File: src/rtl/seq_lock_fsm.sv
`default_nettype none
// +----------------------------------------------------------------------------+
// | Module      : seq_lock_fsm                                                 |
// | Description : Time-windowed combination lock. One password bit is entered  |
// |               per window (press seen = 1). The entry is compared against a |
// |               secret captured at start, and an active-low RGB LED shows    |
// |               prompt / success / fail / lockout.                           |
// | Config      : define SEQ_LOCK_LOCKOUT_EN to enable the attempt limit and   |
// |               the LOCKOUT state; otherwise FAIL always returns to IDLE.    |
// | Revision    : 1.0  initial release                                         |
// +----------------------------------------------------------------------------+
module seq_lock_fsm #(
   parameter int PW_LEN         = 10,
   parameter int WINDOW_CYCLES  = 24_000_000,
   parameter int COLOR_CYCLES   = 24_000_000,
   parameter int FAIL_CYCLES    = 48_000_000,
   parameter int MAX_ATTEMPTS   = 3,
   parameter int LOCKOUT_CYCLES = 240_000_000
) (
   input  logic                                  clk,
   input  logic                                  rst,
   input  logic                                  start_pulse,
   input  logic                                  bit_pulse,
   input  logic [PW_LEN-1:0]                     secret,
   output logic [2:0]                            led,
   output logic                                  unlocked,
   output logic                                  locked_out,
   output logic [$clog2(MAX_ATTEMPTS+1)-1:0]     attempts
);

`ifdef SEQ_LOCK_LOCKOUT_EN
   localparam bit LOCKOUT_EN = 1'b1;
`else
   localparam bit LOCKOUT_EN = 1'b0;
`endif

   // Counter widths: each counter holds 0..terminal, never less than one bit
   localparam int WIN_W  = (WINDOW_CYCLES > 1)       ? $clog2(WINDOW_CYCLES)     : 1;
   localparam int HALF_W = ((WINDOW_CYCLES / 2) > 1) ? $clog2(WINDOW_CYCLES / 2) : 1;
   localparam int COL_W  = (COLOR_CYCLES > 1)        ? $clog2(COLOR_CYCLES)      : 1;
   localparam int FAIL_W = (FAIL_CYCLES > 1)         ? $clog2(FAIL_CYCLES)       : 1;
   localparam int LOCK_W = (LOCKOUT_CYCLES > 1)      ? $clog2(LOCKOUT_CYCLES)    : 1;
   localparam int IDX_W  = (PW_LEN > 1)              ? $clog2(PW_LEN)            : 1;
   localparam int ATT_W  = $clog2(MAX_ATTEMPTS + 1);

   localparam logic [WIN_W-1:0]  WIN_LAST  = WIN_W'(WINDOW_CYCLES - 1);
   localparam logic [WIN_W-1:0]  WIN_HALF  = WIN_W'(WINDOW_CYCLES / 2);
   localparam logic [WIN_W-1:0]  WIN_ONE   = WIN_W'(1);
   localparam logic [HALF_W-1:0] HALF_LAST = HALF_W'((WINDOW_CYCLES / 2) - 1);
   localparam logic [HALF_W-1:0] HALF_ONE  = HALF_W'(1);
   localparam logic [COL_W-1:0]  COL_LAST  = COL_W'(COLOR_CYCLES - 1);
   localparam logic [COL_W-1:0]  COL_ONE   = COL_W'(1);
   localparam logic [FAIL_W-1:0] FAIL_LAST = FAIL_W'(FAIL_CYCLES - 1);
   localparam logic [FAIL_W-1:0] FAIL_ONE  = FAIL_W'(1);
   localparam logic [LOCK_W-1:0] LOCK_LAST = LOCK_W'(LOCKOUT_CYCLES - 1);
   localparam logic [LOCK_W-1:0] LOCK_ONE  = LOCK_W'(1);
   localparam logic [IDX_W-1:0]  IDX_LAST  = IDX_W'(PW_LEN - 1);
   localparam logic [IDX_W-1:0]  IDX_ONE   = IDX_W'(1);
   localparam logic [ATT_W-1:0]  ATT_MAX   = ATT_W'(MAX_ATTEMPTS);
   localparam logic [ATT_W-1:0]  ATT_ONE   = ATT_W'(1);

   // Active-low RGB encodings
   localparam logic [2:0] LED_RED   = 3'b110;
   localparam logic [2:0] LED_BLUE  = 3'b011;
   localparam logic [2:0] LED_GREEN = 3'b101;
   localparam logic [2:0] LED_OFF   = 3'b111;

   typedef enum logic [2:0] {
      IDLE    = 3'd0,
      ENTRY   = 3'd1,
      CHECK   = 3'd2,
      SUCCESS = 3'd3,
      FAIL    = 3'd4,
      LOCKOUT = 3'd5
   } state_t;

   state_t              state;
   logic [PW_LEN-1:0]   secret_q;
   logic [PW_LEN-1:0]   entry;
   logic                hit;
   logic [WIN_W-1:0]    win_cnt;
   logic [IDX_W-1:0]    bit_idx;
   logic [COL_W-1:0]    col_cnt;
   logic [1:0]          col_sel;
   logic [FAIL_W-1:0]   fail_cnt;
   logic [LOCK_W-1:0]   lock_cnt;
   logic [HALF_W-1:0]   half_cnt;

   // Lock sequencer: state, counters and all registered outputs advance together,
   // so every output always matches the state it is registered alongside.
   always_ff @(posedge clk) begin
      if (rst) begin
         state      <= IDLE;
         secret_q   <= '0;
         entry      <= '0;
         hit        <= 1'b0;
         win_cnt    <= '0;
         bit_idx    <= '0;
         col_cnt    <= '0;
         col_sel    <= 2'd0;
         fail_cnt   <= '0;
         lock_cnt   <= '0;
         half_cnt   <= '0;
         led        <= LED_OFF;
         unlocked   <= 1'b0;
         locked_out <= 1'b0;
         attempts   <= '0;
      end else begin
         case (state)
            IDLE: begin
               if (start_pulse) begin
                  state    <= ENTRY;
                  secret_q <= secret;
                  win_cnt  <= '0;
                  bit_idx  <= '0;
                  hit      <= 1'b0;
                  led      <= LED_RED;
               end
            end

            ENTRY: begin
               if (win_cnt == WIN_LAST) begin
                  // A press on the final cycle of the window still counts
                  entry[bit_idx] <= hit | bit_pulse;
                  hit            <= 1'b0;
                  win_cnt        <= '0;
                  if (bit_idx == IDX_LAST) begin
                     state <= CHECK;
                     led   <= LED_OFF;
                  end else begin
                     bit_idx <= bit_idx + IDX_ONE;
                     led     <= LED_RED;
                  end
               end else begin
                  if (bit_pulse) begin
                     hit <= 1'b1;
                  end
                  win_cnt <= win_cnt + WIN_ONE;
                  led     <= ((win_cnt + WIN_ONE) < WIN_HALF) ? LED_RED : LED_OFF;
               end
            end

            CHECK: begin
               if (entry == secret_q) begin
                  state    <= SUCCESS;
                  attempts <= '0;
                  unlocked <= 1'b1;
                  led      <= LED_RED;
                  col_cnt  <= '0;
                  col_sel  <= 2'd0;
               end else begin
                  state    <= FAIL;
                  led      <= LED_RED;
                  fail_cnt <= '0;
                  if (attempts != ATT_MAX) begin
                     attempts <= attempts + ATT_ONE;
                  end
               end
            end

            SUCCESS: begin
               if (start_pulse) begin
                  state    <= IDLE;
                  unlocked <= 1'b0;
                  led      <= LED_OFF;
               end else if (col_cnt == COL_LAST) begin
                  col_cnt <= '0;
                  case (col_sel)
                     2'd0: begin
                        col_sel <= 2'd1;
                        led     <= LED_BLUE;
                     end
                     2'd1: begin
                        col_sel <= 2'd2;
                        led     <= LED_GREEN;
                     end
                     default: begin
                        col_sel <= 2'd0;
                        led     <= LED_RED;
                     end
                  endcase
               end else begin
                  col_cnt <= col_cnt + COL_ONE;
               end
            end

            FAIL: begin
               if (fail_cnt == FAIL_LAST) begin
                  if (LOCKOUT_EN && (attempts == ATT_MAX)) begin
                     state      <= LOCKOUT;
                     locked_out <= 1'b1;
                     led        <= LED_RED;
                     lock_cnt   <= '0;
                     half_cnt   <= '0;
                  end else begin
                     state <= IDLE;
                     led   <= LED_OFF;
                  end
               end else begin
                  fail_cnt <= fail_cnt + FAIL_ONE;
               end
            end

            LOCKOUT: begin
               if (lock_cnt == LOCK_LAST) begin
                  state      <= IDLE;
                  attempts   <= '0;
                  locked_out <= 1'b0;
                  led        <= LED_OFF;
               end else begin
                  lock_cnt <= lock_cnt + LOCK_ONE;
                  if (half_cnt == HALF_LAST) begin
                     half_cnt <= '0;
                     led      <= (led == LED_RED) ? LED_OFF : LED_RED;
                  end else begin
                     half_cnt <= half_cnt + HALF_ONE;
                  end
               end
            end

            default: begin
               state      <= IDLE;
               led        <= LED_OFF;
               unlocked   <= 1'b0;
               locked_out <= 1'b0;
            end
         endcase
      end
   end

endmodule
`default_nettype wire

File: config.mk
export PLATFORM = ihp-sg13g2
export DESIGN_NAME = seq_lock_fsm
export DESIGN_NICKNAME = d
export VERILOG_FILES = /design/src/rtl/seq_lock_fsm.sv
export SDC_FILE = /design/constraint.sdc
export NUM_CORES = 1
export LEC_CHECK = 0
export ABC_AREA = 1
export ABC_CLOCK_PERIOD_IN_PS = 1980
export BUFFER_PORTS_ARGS = -buffer_cell sg13g2_buf_2
export CAP_MARGIN = 30
export CELL_PAD_IN_SITES_DETAIL_PLACEMENT = 1
export CELL_PAD_IN_SITES_GLOBAL_PLACEMENT = 1
export CORE_ASPECT_RATIO = 0.7
export CORE_MARGIN = 20
export CORE_UTILIZATION = 25
export DETAILED_ROUTE_END_ITERATION = 12
export PLACE_DENSITY = 0.52
export SLEW_MARGIN = 0
export SYNTH_ARGS = -nofsm -noshare
export SYNTH_HDL_FRONTEND = slang
export SYNTH_SLANG_ARGS = --single-unit
File: constraint.sdc
create_clock -name clk -period 1.98 [get_ports clk]
set_clock_uncertainty 0.1 [all_clocks]
set_input_delay 0.297 -clock clk [delete_from_list [all_inputs] [get_ports clk]]
set_output_delay 0.297 -clock clk [all_outputs]
set_load 0.1 [all_outputs]
# [Word level (Yosys, flattened, before mapping)]
# Cells that the tools add are included.
[op_classes] addsub=7 n_mul=0 div=0 magnitude_cmp=3 eq_ne=31 shifts=0 n_mux=55 bitwise=4 n_reduce_logical=23
[ops] cell="$mux W25" n=5
[ops] cell="$pmux W25 S2" n=2
[ops] cell="$mux W26" n=2
[ops] cell="$pmux W26 S2" n=1
[ops] cell="$add A25 B1 Y25 const B" n=2
[ops] cell="$eq A25 B25 Y1 const B" n=2
[ops] cell="$mux W3" n=14
[ops] cell="$pmux W3 S6" n=2
[ops] cell="$add A28 B1 Y28 const B" n=1
[ops] cell="$eq A28 B28 Y1 const B" n=1
[ops] cell="$add A26 B1 Y26 const B" n=1
[ops] cell="$eq A26 B26 Y1 const B" n=1
[ops] cell="$ne A2 B2 Y1 const B" n=13
[ops] cell="$lt A25 B24 Y1 const B" n=1
[ops] cell="$add A24 B1 Y24 const B" n=1
[ops] cell="$eq A24 B24 Y1 const B" n=1
[ops] cell="$mux W24" n=1
[ops] cell="$reduce_and A3 Y1" n=5
[ops] cell="$mux W2" n=6
[ops] cell="$mux W4" n=3
[ops] cell="$ne A3 B3 Y1 const B" n=4
[ops] cell="$pmux W2 S2" n=3
[ops] cell="$reduce_and A4 Y1" n=3
[ops] cell="$bwmux W10" n=1
[ops] cell="26 further kinds" n=47
[totals] ff_bits=165 latchBits=0 ramBits=0 mem_bits_ro=0 out_inout_bits=7 elab_cells=138 n_memories=0

# [Depth between registers and ports, before layout]
# Gate-level depths: netlist (run 1).
[depth] ltp_word=5 depth_mapped=18 ltp_nobuf=18

# [Least setup slack after synthesis (run 1)]
# OpenSTA, ideal clock, no wires.
[synth_path] path_type="reg-to-reg" start="register win_cnt[0]" end="register led[0]" setup_time_ns=0.120 arrival_time_ns=1.552 t_required_ns=1.760 setup_slack_ns=0.208 stages_incl_launch_ff=16 period_less_slack_ns=1.772 cell_sequence="dfrbpq_1 -> nand2_2 -> nor3_2 -> nand4_1 -> nor3_2 -> nand3_1 -> nor3_2 -> nand2_2 -> inv_4 -> nand3_1 -> xnor2_1 -> nor2b_2 -> nor2b_2 -> nand2_2 -> nand2_2 -> nand2_2"
[synth_between] elab_chain_len=5 word_cells_on_any_way=6
[synth_rtl] item="start: declaration" line_no="81" source="logic [WIN_W-1:0] win_cnt;"
[synth_rtl] item="start signal: assignment" line_no="138" source="win_cnt <= win_cnt + WIN_ONE;"
[synth_rtl] item="$add A25 B1 Y25" line_no="139" source="led <= ((win_cnt + WIN_ONE) < WIN_HALF) ? LED_RED : LED_OFF;"
[synth_rtl] item="$lt A25 B24 Y1" line_no="139"
[synth_rtl] item="$mux W1" line_no="139"
[synth_rtl] item="$mux W3 (*)" line_no="122" source="if (win_cnt == WIN_LAST) begin"
[synth_rtl] item="$pmux W3 S6 (*)" line_no="109" source="case (state)"
[synth_rtl] item="end signal: assignment" line_no="139"
[synth_rtl] item="end signal: assignment" line_no="214" source="led <= (led == LED_RED) ? LED_OFF : LED_RED;"
[synth_rtl] item="end: declaration" line_no="25" source="output logic [2:0] led,"
# Every way passes the cells marked *; elsewhere a longest branch is shown, timed or not.
# A chain may end at the register's enable or synchronous reset.

# [Final worst setup path (run 1)]
[layout_path] start="register fail_cnt[1]" end="register fail_cnt[18]"
[layout_between] elab_chain_len=3 word_cells_on_any_way=6
[layout_rtl] item="start: declaration" line_no="85" source="logic [FAIL_W-1:0] fail_cnt;"
[layout_rtl] item="start signal: assignment" line_no="200" source="fail_cnt <= fail_cnt + FAIL_ONE;"
[layout_rtl] item="$add A26 B1 Y26 / $eq A26 B26 Y1 (equally long branches)" line_no="200, 188"
[layout_rtl] item="$mux W26 / $ne A2 B2 Y1 (equally long branches)"
[layout_rtl] item="$pmux W26 S2 / $reduce_and A3 Y1 (equally long branches)"
# Parallel ways exist; a longest one is shown, timed or not. The select of a mux whose other input is x is not followed.

==> results.toml, run 1 <==
[floorplanning]
initial_core_util = 0.257
die-width_microns = 339
rows = 54
die-area_sq_um = 84500
die_h_microns = 249
ios = 21
core_region_area_sq_um = 60900
nWellTaps = 0

[timing]
hold_viol_final = 0
min_period_ns = 1.95
holdWs_ns = 0.0678
drv_fanout = 1
fmax_ghz = 0.514
rsz0062_at_grt = "yes"
setup_viol = 0
tightest_slew_ns = 0.268
finalWorstSetupSlack_ns = 0.0345
final_max_slew_viol_count = 0
slew_headroom = 0.893
finalSetupTns_ns = 0
fin_crit_sh = 0.983

[setup_path]
critPathRequiredTime_ns = 2.04
crit_slowest_cell = "dfrbpq_2"
cp_common_cell = "nand2_2"
end_kind = "register"
r2r_cells = 17
path_max_fanout = 3
start_kind = "register"
critical_path_class = "reg -> reg"
crit_chain = "nand3_1 -> nor2b_1 -> nand4_1 -> nor2b_1 -> nand3_1 -> inv_2 -> buf_1 -> nand2_2 -> nand3_1 -> nand2_2 -> buf_2 -> nand2_2 -> inv_2 -> and3_2 -> nand2_2 -> o21ai_1 -> a21oi_1"
cp_slowest_stage_delay_ns = 0.19
cp.arrival_ns = 2.01

[layout]
area_delta_synth_final_pct = 31.0
final_common_cell = "tiehi"
final_design_area_no_fill_sq_um = 20500
final_cell_mix = "tiehi (164), dfrbpq_1 (153), nor2_1 (137)"
final_cells = 1431
drive_gt1_frac = 0.142
final_core_util = 0.336
n_antenna_cell = 0
nNetsFinal = 1443

[route]
drt-initial-drc-count = 193
metal3_length_microns = 16600
ant_nets = 0
via_per_inst = 5.31
drc = 0
wirelength_microns = 31400
wl_metal4_microns = 260
wl_per_cell_microns = 22.0
vias = 7602
firstDrtPassIters = 4
wl_metal2_microns = 14600

[power]
peakVddDrop_v = 0.0110
leakage_nw = 2500
power_mw = 10.1
pwr_density_cell_nw_per_um2 = 492

[yosys]
yosysWarningCount = 1
synth.distinct_cells = 35
syn-cell-area_sq_um = 15600
syn_inst = 1074
ys_seq_elements = 164
synth_top_cell_by_area = "dfrbpq_1"
postSynthAreaPerCell_sq_um = 14.6
synth_top_area_frac = 0.514
synth_area_leaders = "dfrbpq_1 (51%), nor2_1 (6.8%), nand2_1 (6.1%)"
synth-main-ff-cell = "dfrbpq_1"
ys_seq_area_frac = 0.514

[cts]
clk-insertion-delay-late_ns = 0.29
clockBufferDepth = 3
numCtsBuffers = 49
cts_sinks = 164
clk_pin_slew_ns = 0.02
cts-hold-fix-buffers = 0
cts_htree_levels = 5
cts_tree = "built"
root_buffer = "buf_16"

[placed_design]
gp_congestion = 0.478
io_buffers = 19
place_area_sq_um = 17400
placed_cells = 1307
post-place-ws_ns = -0.173
hpwl_microns = 23700

[outcome]
status = "finished, violations left"
violations = "fanout limit"

[global_route]
grt_pass1_vias = 8388
grt_pass1_wl_microns = 50300
globalRouteTotalUtil = 0.0498
grt_max_degree = 17
overflow = 0
antenna_found_initial = 0

[flow_run]
cap_violations = 0

[hold_path]
whs_path_depth = 3
hold_class = "in -> reg"
==> registers in the layout (all words and copies together) (netlist names) <==
name      cells
attempts      2
bit_idx       4
col_cnt      25
col_sel       2
entry        10
fail_cnt     26
half_cnt     24
hit           1
led           3
lock_cnt     28
secret_q     10
state         3
unlocked      1
win_cnt      25
==> Yosys cell counts (all sizes together), types with 14 or more instances <==
cell      n
nor2b    38
nand4    16
nand2   143
nor3    113
nor4     14
inv     139
dfrbpq  164
nor2    153
a21oi    88
nand3    44
buf      37
o21ai    50
==> cell type report <==
class / count / area (sq um)
clock buffer: 49 / 2220
multi-input combinational: 732 / 6760
timing repair buffer: 178 / 1450
tie: 165 / 1200
inverter: 139 / 793
fill: 4462 / 40400
sequential: 164 / 8050
clock inverter: 4 / 21.8
==> repair_timing <==
item / CTS / global route
pin swaps: 6 / 41
setup buffers: 29 / 53
setup endpoints to repair: 26 / 59
gates resized for setup: 6 / 75
hold endpoints to repair: 0 / 0
==> worst paths after layout <==
check,startpoint,end,slack (ns)
max,fail_cnt[1],fail_cnt[18],0.03
min,secret[5],secret_q[5],0.07
max reg2reg,fail_cnt[1],fail_cnt[18],0.03
min reg2reg,lock_cnt[26],lock_cnt[26],0.18
==> routing by layer <==
layer	track usage	up-vias	part of all wire
Metal4	0	2	0.0083
Metal3	0.0974	39	0.53
Metal1	-	4206	-
Metal2	0.101	3355	0.46
Metal5	0	-	0.000032
==> power breakdown <==
group / switching [mW] / total, mW / internal, mW
sequential: 0.0410 / 4.62 / 4.58
combinational: 0.373 / 0.534 / 0.161
clock: 1.33 / 4.92 / 3.59
==> worst max-delay path: cells and delay by family (launching register included) <==
kind                   cells  cell delay [ns]
AND/OR/NAND/NOR           11             1.11
buffers and inverters      4             0.28
AO/OA/AOI/OAI              2             0.13
flip-flops                 1             0.19
==> logic make-up (layout without fill, tap and decap cells) <==
kind of cell | Yosys count | in the layout | share of synthesized area
AO/OA/AOI/OAI | 157 | 157 | 0.0954
flip-flops | 164 | 164 | 0.514
other | 2 | 165 | 0.000928
buffers and inverters | 176 | 370 | 0.0670
AND/OR/NAND/NOR | 557 | 557 | 0.306
XOR/XNOR | 18 | 18 | 0.0167
Note: power is estimated with default switching activity, not from simulation.
==> run 2, diff against run 1 <==
CORE_MARGIN = 22   (was 20)
MAX_ROUTING_LAYER = Metal4   (was unset)
==> results.toml, run 2 (synthesis gave the netlist of run 1 again) <==
[floorplanning]
die-width_microns = 343
die_h_microns = 253
initial_core_util = 0.252
core_region_area_sq_um = 62100
rows = 55
ios = 21
nWellTaps = 0
die-area_sq_um = 86900

[global_route]
grt_max_degree = 17
overflow = 0
grt_pass1_vias = 8114
antenna_found_initial = 0
grt_pass1_wl_microns = 48100
globalRouteTotalUtil = 0.0638

[setup_path]
crit_slowest_cell = "dfrbpq_2"
crit_buf_inv = 1
critical_path_class = "reg -> reg"
cp_slowest_stage_delay_ns = 0.20
start_kind = "register"
cp_common_cell = "nand2_2"
end_kind = "register"
path_max_fanout = 4
crit_chain = "nand2_2 -> nor3_2 -> nand4_1 -> nor3_2 -> nand3_1 -> nor3_2 -> nand2_2 -> inv_4 -> nand3_1 -> xnor2_1 -> nor2b_2 -> nor2b_2 -> nand2_2 -> nand2_2 -> nand2_2"
crit_family = "simple AND/OR/NAND/NOR gates"
cp.arrival_ns = 1.97
critPathRequiredTime_ns = 2.05

[route]
wl_per_cell_microns = 21.5
via_per_inst = 5.29
firstDrtPassIters = 4
ant_nets = 0
vias = 7534
wirelength_microns = 30500
drc = 0
drt-initial-drc-count = 154

[power]
peakVddDrop_v = 0.0131
leakage_nw = 2580
power_mw = 10.1
pwr_density_cell_nw_per_um2 = 494

[placed_design]
gp_congestion = 0.577
place_area_sq_um = 17300
hpwl_microns = 23100
io_buffers = 19

[layout]
n_antenna_cell = 0
largest_reg_flops = 28
regMostFlops = "lock_cnt"
final_common_cell = "tiehi"
area_delta_synth_final_pct = 30.2
final_core_util = 0.328
nNetsFinal = 1435
drive_gt1_frac = 0.134
reg_top3 = "lock_cnt: 28 flops, fail_cnt: 26 flops"
final_design_area_no_fill_sq_um = 20400
final_cell_mix = "tiehi (164), dfrbpq_1 (152), nor2_1 (140)"

[cts]
cts-hold-fix-buffers = 0
root_buffer = "buf_16"
clk-insertion-delay-late_ns = 0.30
cts_htree_levels = 5
clk_pin_slew_ns = 0.02
numCtsBuffers = 49
cts_sinks = 164
clockBufferDepth = 3
cts_tree = "built"

[timing]
final_max_slew_viol_count = 0
hold_viol_final = 0
rsz0062_at_grt = "yes"
slew_headroom = 0.865
setup_viol = 0
drv_fanout = 1
fmax_ghz = 0.526
min_period_ns = 1.90
tightest_slew_ns = 0.338
holdWs_ns = 0.0645
finalSetupTns_ns = 0
fin_crit_sh = 0.960

[outcome]
status = "finished, violations left"
violations = "fanout limit"

[hold_path]
hold_class = "in -> reg"

[flow_run]
cap_violations = 0
[run 2: area by class of cell]
| type | count | area (sq um) |
|---|---|---|
| Multi-Input combinational cell | 732 | 6740 |
| Tie cell | 165 | 1200 |
| Timing Repair Buffer | 170 | 1350 |
| Fill cell | 4545 | 41700 |
| Clock inverter | 4 | 21.8 |
| Inverter | 139 | 778 |
| Sequential cell | 164 | 8060 |
| Clock buffer | 49 | 2220 |
[run 2: metal layers]
metal,vias up,GRT usage,wire [microns]
Metal1,4194,-,-
Metal2,3328,0.0948,14800
Metal3,12,0.0899,15700
Metal4,0,0,25
Metal5,-,-,0
[run 2: final timing paths]
check | startpoint | end | slack [ns] | cells past startpoint
worst min-delay path | secret[3] | secret_q[3] | 0.06 | 3
worst max register to register | win_cnt[0] | led[0] | 0.08 | 15
worst min register to register | col_cnt[22] | col_cnt[22] | 0.18 | 2
worst max-delay path | win_cnt[0] | led[0] | 0.08 | 15
[run 2: metrics by stage]
| step | worst slack [ns] | cells |
|---|---|---|
| 6_report | 0.0801 | 1423 |
| 3_3_place_gp | 0.00771 | 1294 |
| 5_1_grt | -0.132 | 1423 |
| 3_5_place_dp | -0.0192 | 1294 |
| 4_1_cts | -0.0000109 | 1348 |
| 2_1_floorplan | 0.208 | 1237 |
[run 2: power by group]
part           total (mW)  internal (mW)  switching [mW]
combinational       0.521          0.157           0.364
clock                4.91           3.59            1.32
sequential           4.62           4.58          0.0403
total                10.1           8.33            1.73
[run 2: worst register-to-register path: stages, from the launching register on]
cell and delay [ns]:
dfrbpq_2 0.20, nand2_2 0.07, nor3_2 0.13, nand4_1 0.18, nor3_2 0.17, nand3_1 0.18, nor3_2 0.17, nand2_2 0.11
inv_4 0.04, nand3_1 0.08, xnor2_1 0.12, nor2b_2 0.08, nor2b_2 0.04, nand2_2 0.04, nand2_2 0.04, nand2_2 0.03
[run 2: repair_timing]
action / 4_1_cts / 5_1_grt
gates resized for setup: 2 / 70
setup endpoints to repair: 9 / 51
pin swaps: 0 / 38
setup buffers: 1 / 76
==> run 3, diff against run 2 <==
--- a/config.mk
+++ b/config.mk
@@ -17,5 +17,5 @@
 export DETAILED_ROUTE_END_ITERATION = 12
 export MAX_ROUTING_LAYER = Metal4
-export PLACE_DENSITY = 0.52
+export PLACE_DENSITY_LB_ADDON = 0.25
 export SLEW_MARGIN = 0
 export SYNTH_ARGS = -nofsm -noshare
==> constraint.sdc (replaced) <==
create_clock -name clk -period 1.98 [get_ports clk]
set_clock_uncertainty 0.1 [all_clocks]
set_input_delay 0.198 -clock clk [delete_from_list [all_inputs] [get_ports clk]]
set_output_delay 0.198 -clock clk [all_outputs]
set_load 0.1 [all_outputs]
==> results.toml, run 3 (synthesis gave the netlist of run 1 again) <==
[layout]
final_core_util = 0.332
nNetsFinal = 1465
final_cells = 1453
drive_gt1_frac = 0.118
final_design_area_no_fill_sq_um = 20600
regMostFlops = "lock_cnt"
final_cell_mix = "tiehi (164), buf_1 (161), dfrbpq_1 (152)"
final_common_cell = "tiehi"
largest_reg_flops = 28
n_antenna_cell = 0
area_delta_synth_final_pct = 31.8
reg_top3 = "lock_cnt: 28 flops, fail_cnt: 26 flops"

[route]
metal3_length_microns = 16000
wl_metal4_microns = 205
via_per_inst = 5.30
firstDrtPassIters = 4
vias = 7698
top_layer_used = "Metal4"
wirelength_microns = 31600
drt-initial-drc-count = 174
drc = 0
ant_nets = 0
wl_per_cell_microns = 21.7
wl_metal2_microns = 15300

[timing]
fmax_ghz = 0.471
fin_crit_sh = 1.07
min_period_ns = 2.12
holdWs_ns = 0.0382
final_max_slew_viol_count = 0
setup_viol = 1
slew_headroom = 0.904
rsz0062_at_grt = "yes"
finalSetupTns_ns = -0.142
hold_viol_final = 0
drv_fanout = 1
finalWorstSetupSlack_ns = -0.142
tightest_slew_ns = 0.240

[cts]
clockBufferDepth = 3
clk_pin_slew_ns = 0.02
numCtsBuffers = 49
cts_htree_levels = 5
root_buffer = "buf_16"
clk-insertion-delay-late_ns = 0.30
cts_tree = "built"
cts_sinks = 164

[global_route]
grt_max_degree = 17
grt_pass1_vias = 8391
antenna_found_initial = 0
globalRouteTotalUtil = 0.0651
grt_pass1_wl_microns = 49400
overflow = 0

[outcome]
violations = "fanout limit, setup timing"
status = "finished, violations left"

[floorplanning]
ios = 21
die_h_microns = 253
die-area_sq_um = 86900
initial_core_util = 0.252
nWellTaps = 0
rows = 55
core_region_area_sq_um = 62100
die-width_microns = 343

[power]
switching_share = 0.174
leakage_nw = 2560
p_int_mw = 8.35
p_clk_frac = 0.488
power_mw = 10.1
peakVddDrop_v = 0.00874
p_comb_frac = 0.055
switchingPower_mw = 1.75
seq_power_share = 0.457
pwr_density_cell_nw_per_um2 = 490

[flow_run]
cap_violations = 0

[placed_design]
gp_congestion = 0.579
io_buffers = 19
post-place-ws_ns = 0.0293
hpwl_microns = 23300
place_area_sq_um = 17400
placed_cells = 1313

[setup_path]
end_kind = "register"
path_max_fanout = 3
start_kind = "register"
cp.arrival_ns = 2.19
critical_path_class = "reg -> reg"
critPathRequiredTime_ns = 2.05

[hold_path]
hold_class = "in -> reg"
-- run 3: changes by cell type in the layout (fill, tap and decap cells not counted), moves of 5 or more --
cell and change:
buf_2 -8, nor2b_1 +5, buf_1 +28, dlygate4sd3_1 +11, nor2b_2 -5
-- run 3: per-layer routing --
layer | GRT usage | vias up
Metal1 | - | 4248
Metal2 | 0.0956 | 3422
Metal3 | 0.0926 | 28
Metal4 | 0 | 0
Metal5 | - | -
-- run 3: area by class of cell --
class / count / area, sq um
clock inverters: 4 / 21.8
inverters: 139 / 778
clock buffers: 49 / 2220
fillers: 4534 / 41500
flip-flops and latches: 164 / 8060
tie cells: 165 / 1200
multi-input cells: 732 / 6700
repair buffers: 200 / 1640
-- run 3: what timing repair did --
action / CTS / global route
hold buffers: 11 / 0
setup buffers: 0 / 76
setup endpoints to repair: 0 / 62
hold endpoints to repair: 11 / 0
gates resized for setup: 0 / 58
-- run 3: worst max-delay path, cell delays in order, from the launching register on --
cell	delay [ns]
dfrbpq_2	0.20
buf_1	0.08
buf_1	0.07
buf_1	0.07
buf_1	0.07
buf_1	0.06
buf_1	0.07
buf_1	0.07
buf_1	0.06
buf_1	0.06
buf_1	0.06
buf_1	0.07
buf_1	0.07
buf_1	0.06
buf_1	0.06
buf_1	0.07
buf_1	0.07
buf_1	0.08
buf_1	0.08
buf_1	0.09
buf_1	0.09
buf_1	0.07
buf_2	0.07
o21ai_1	0.06
a21oi_1	0.07
-- run 3: worst paths after layout --
| check | startpoint | endpoint | slack (ns) | cells after the start |
|---|---|---|---|---|
| setup / recovery | win_cnt[0] | win_cnt[0] | -0.14 | 24 |
| hold / removal | rst | fail_cnt[19] | 0.04 | 2 |
| setup reg to reg | win_cnt[0] | win_cnt[0] | -0.14 | 24 |
| hold reg to reg | lock_cnt[26] | lock_cnt[26] | 0.18 | 2 |
-- run 3: power groups by stage --
stage	Clock (mW)	Combinational (mW)	Sequential (mW)
detailed placement	0	0.497	4.65
floorplan	0	0.289	4.68
CTS	5.01	0.512	4.62
global route	5.16	0.638	4.63
finish	4.93	0.556	4.62
global placement	0	0.496	4.65
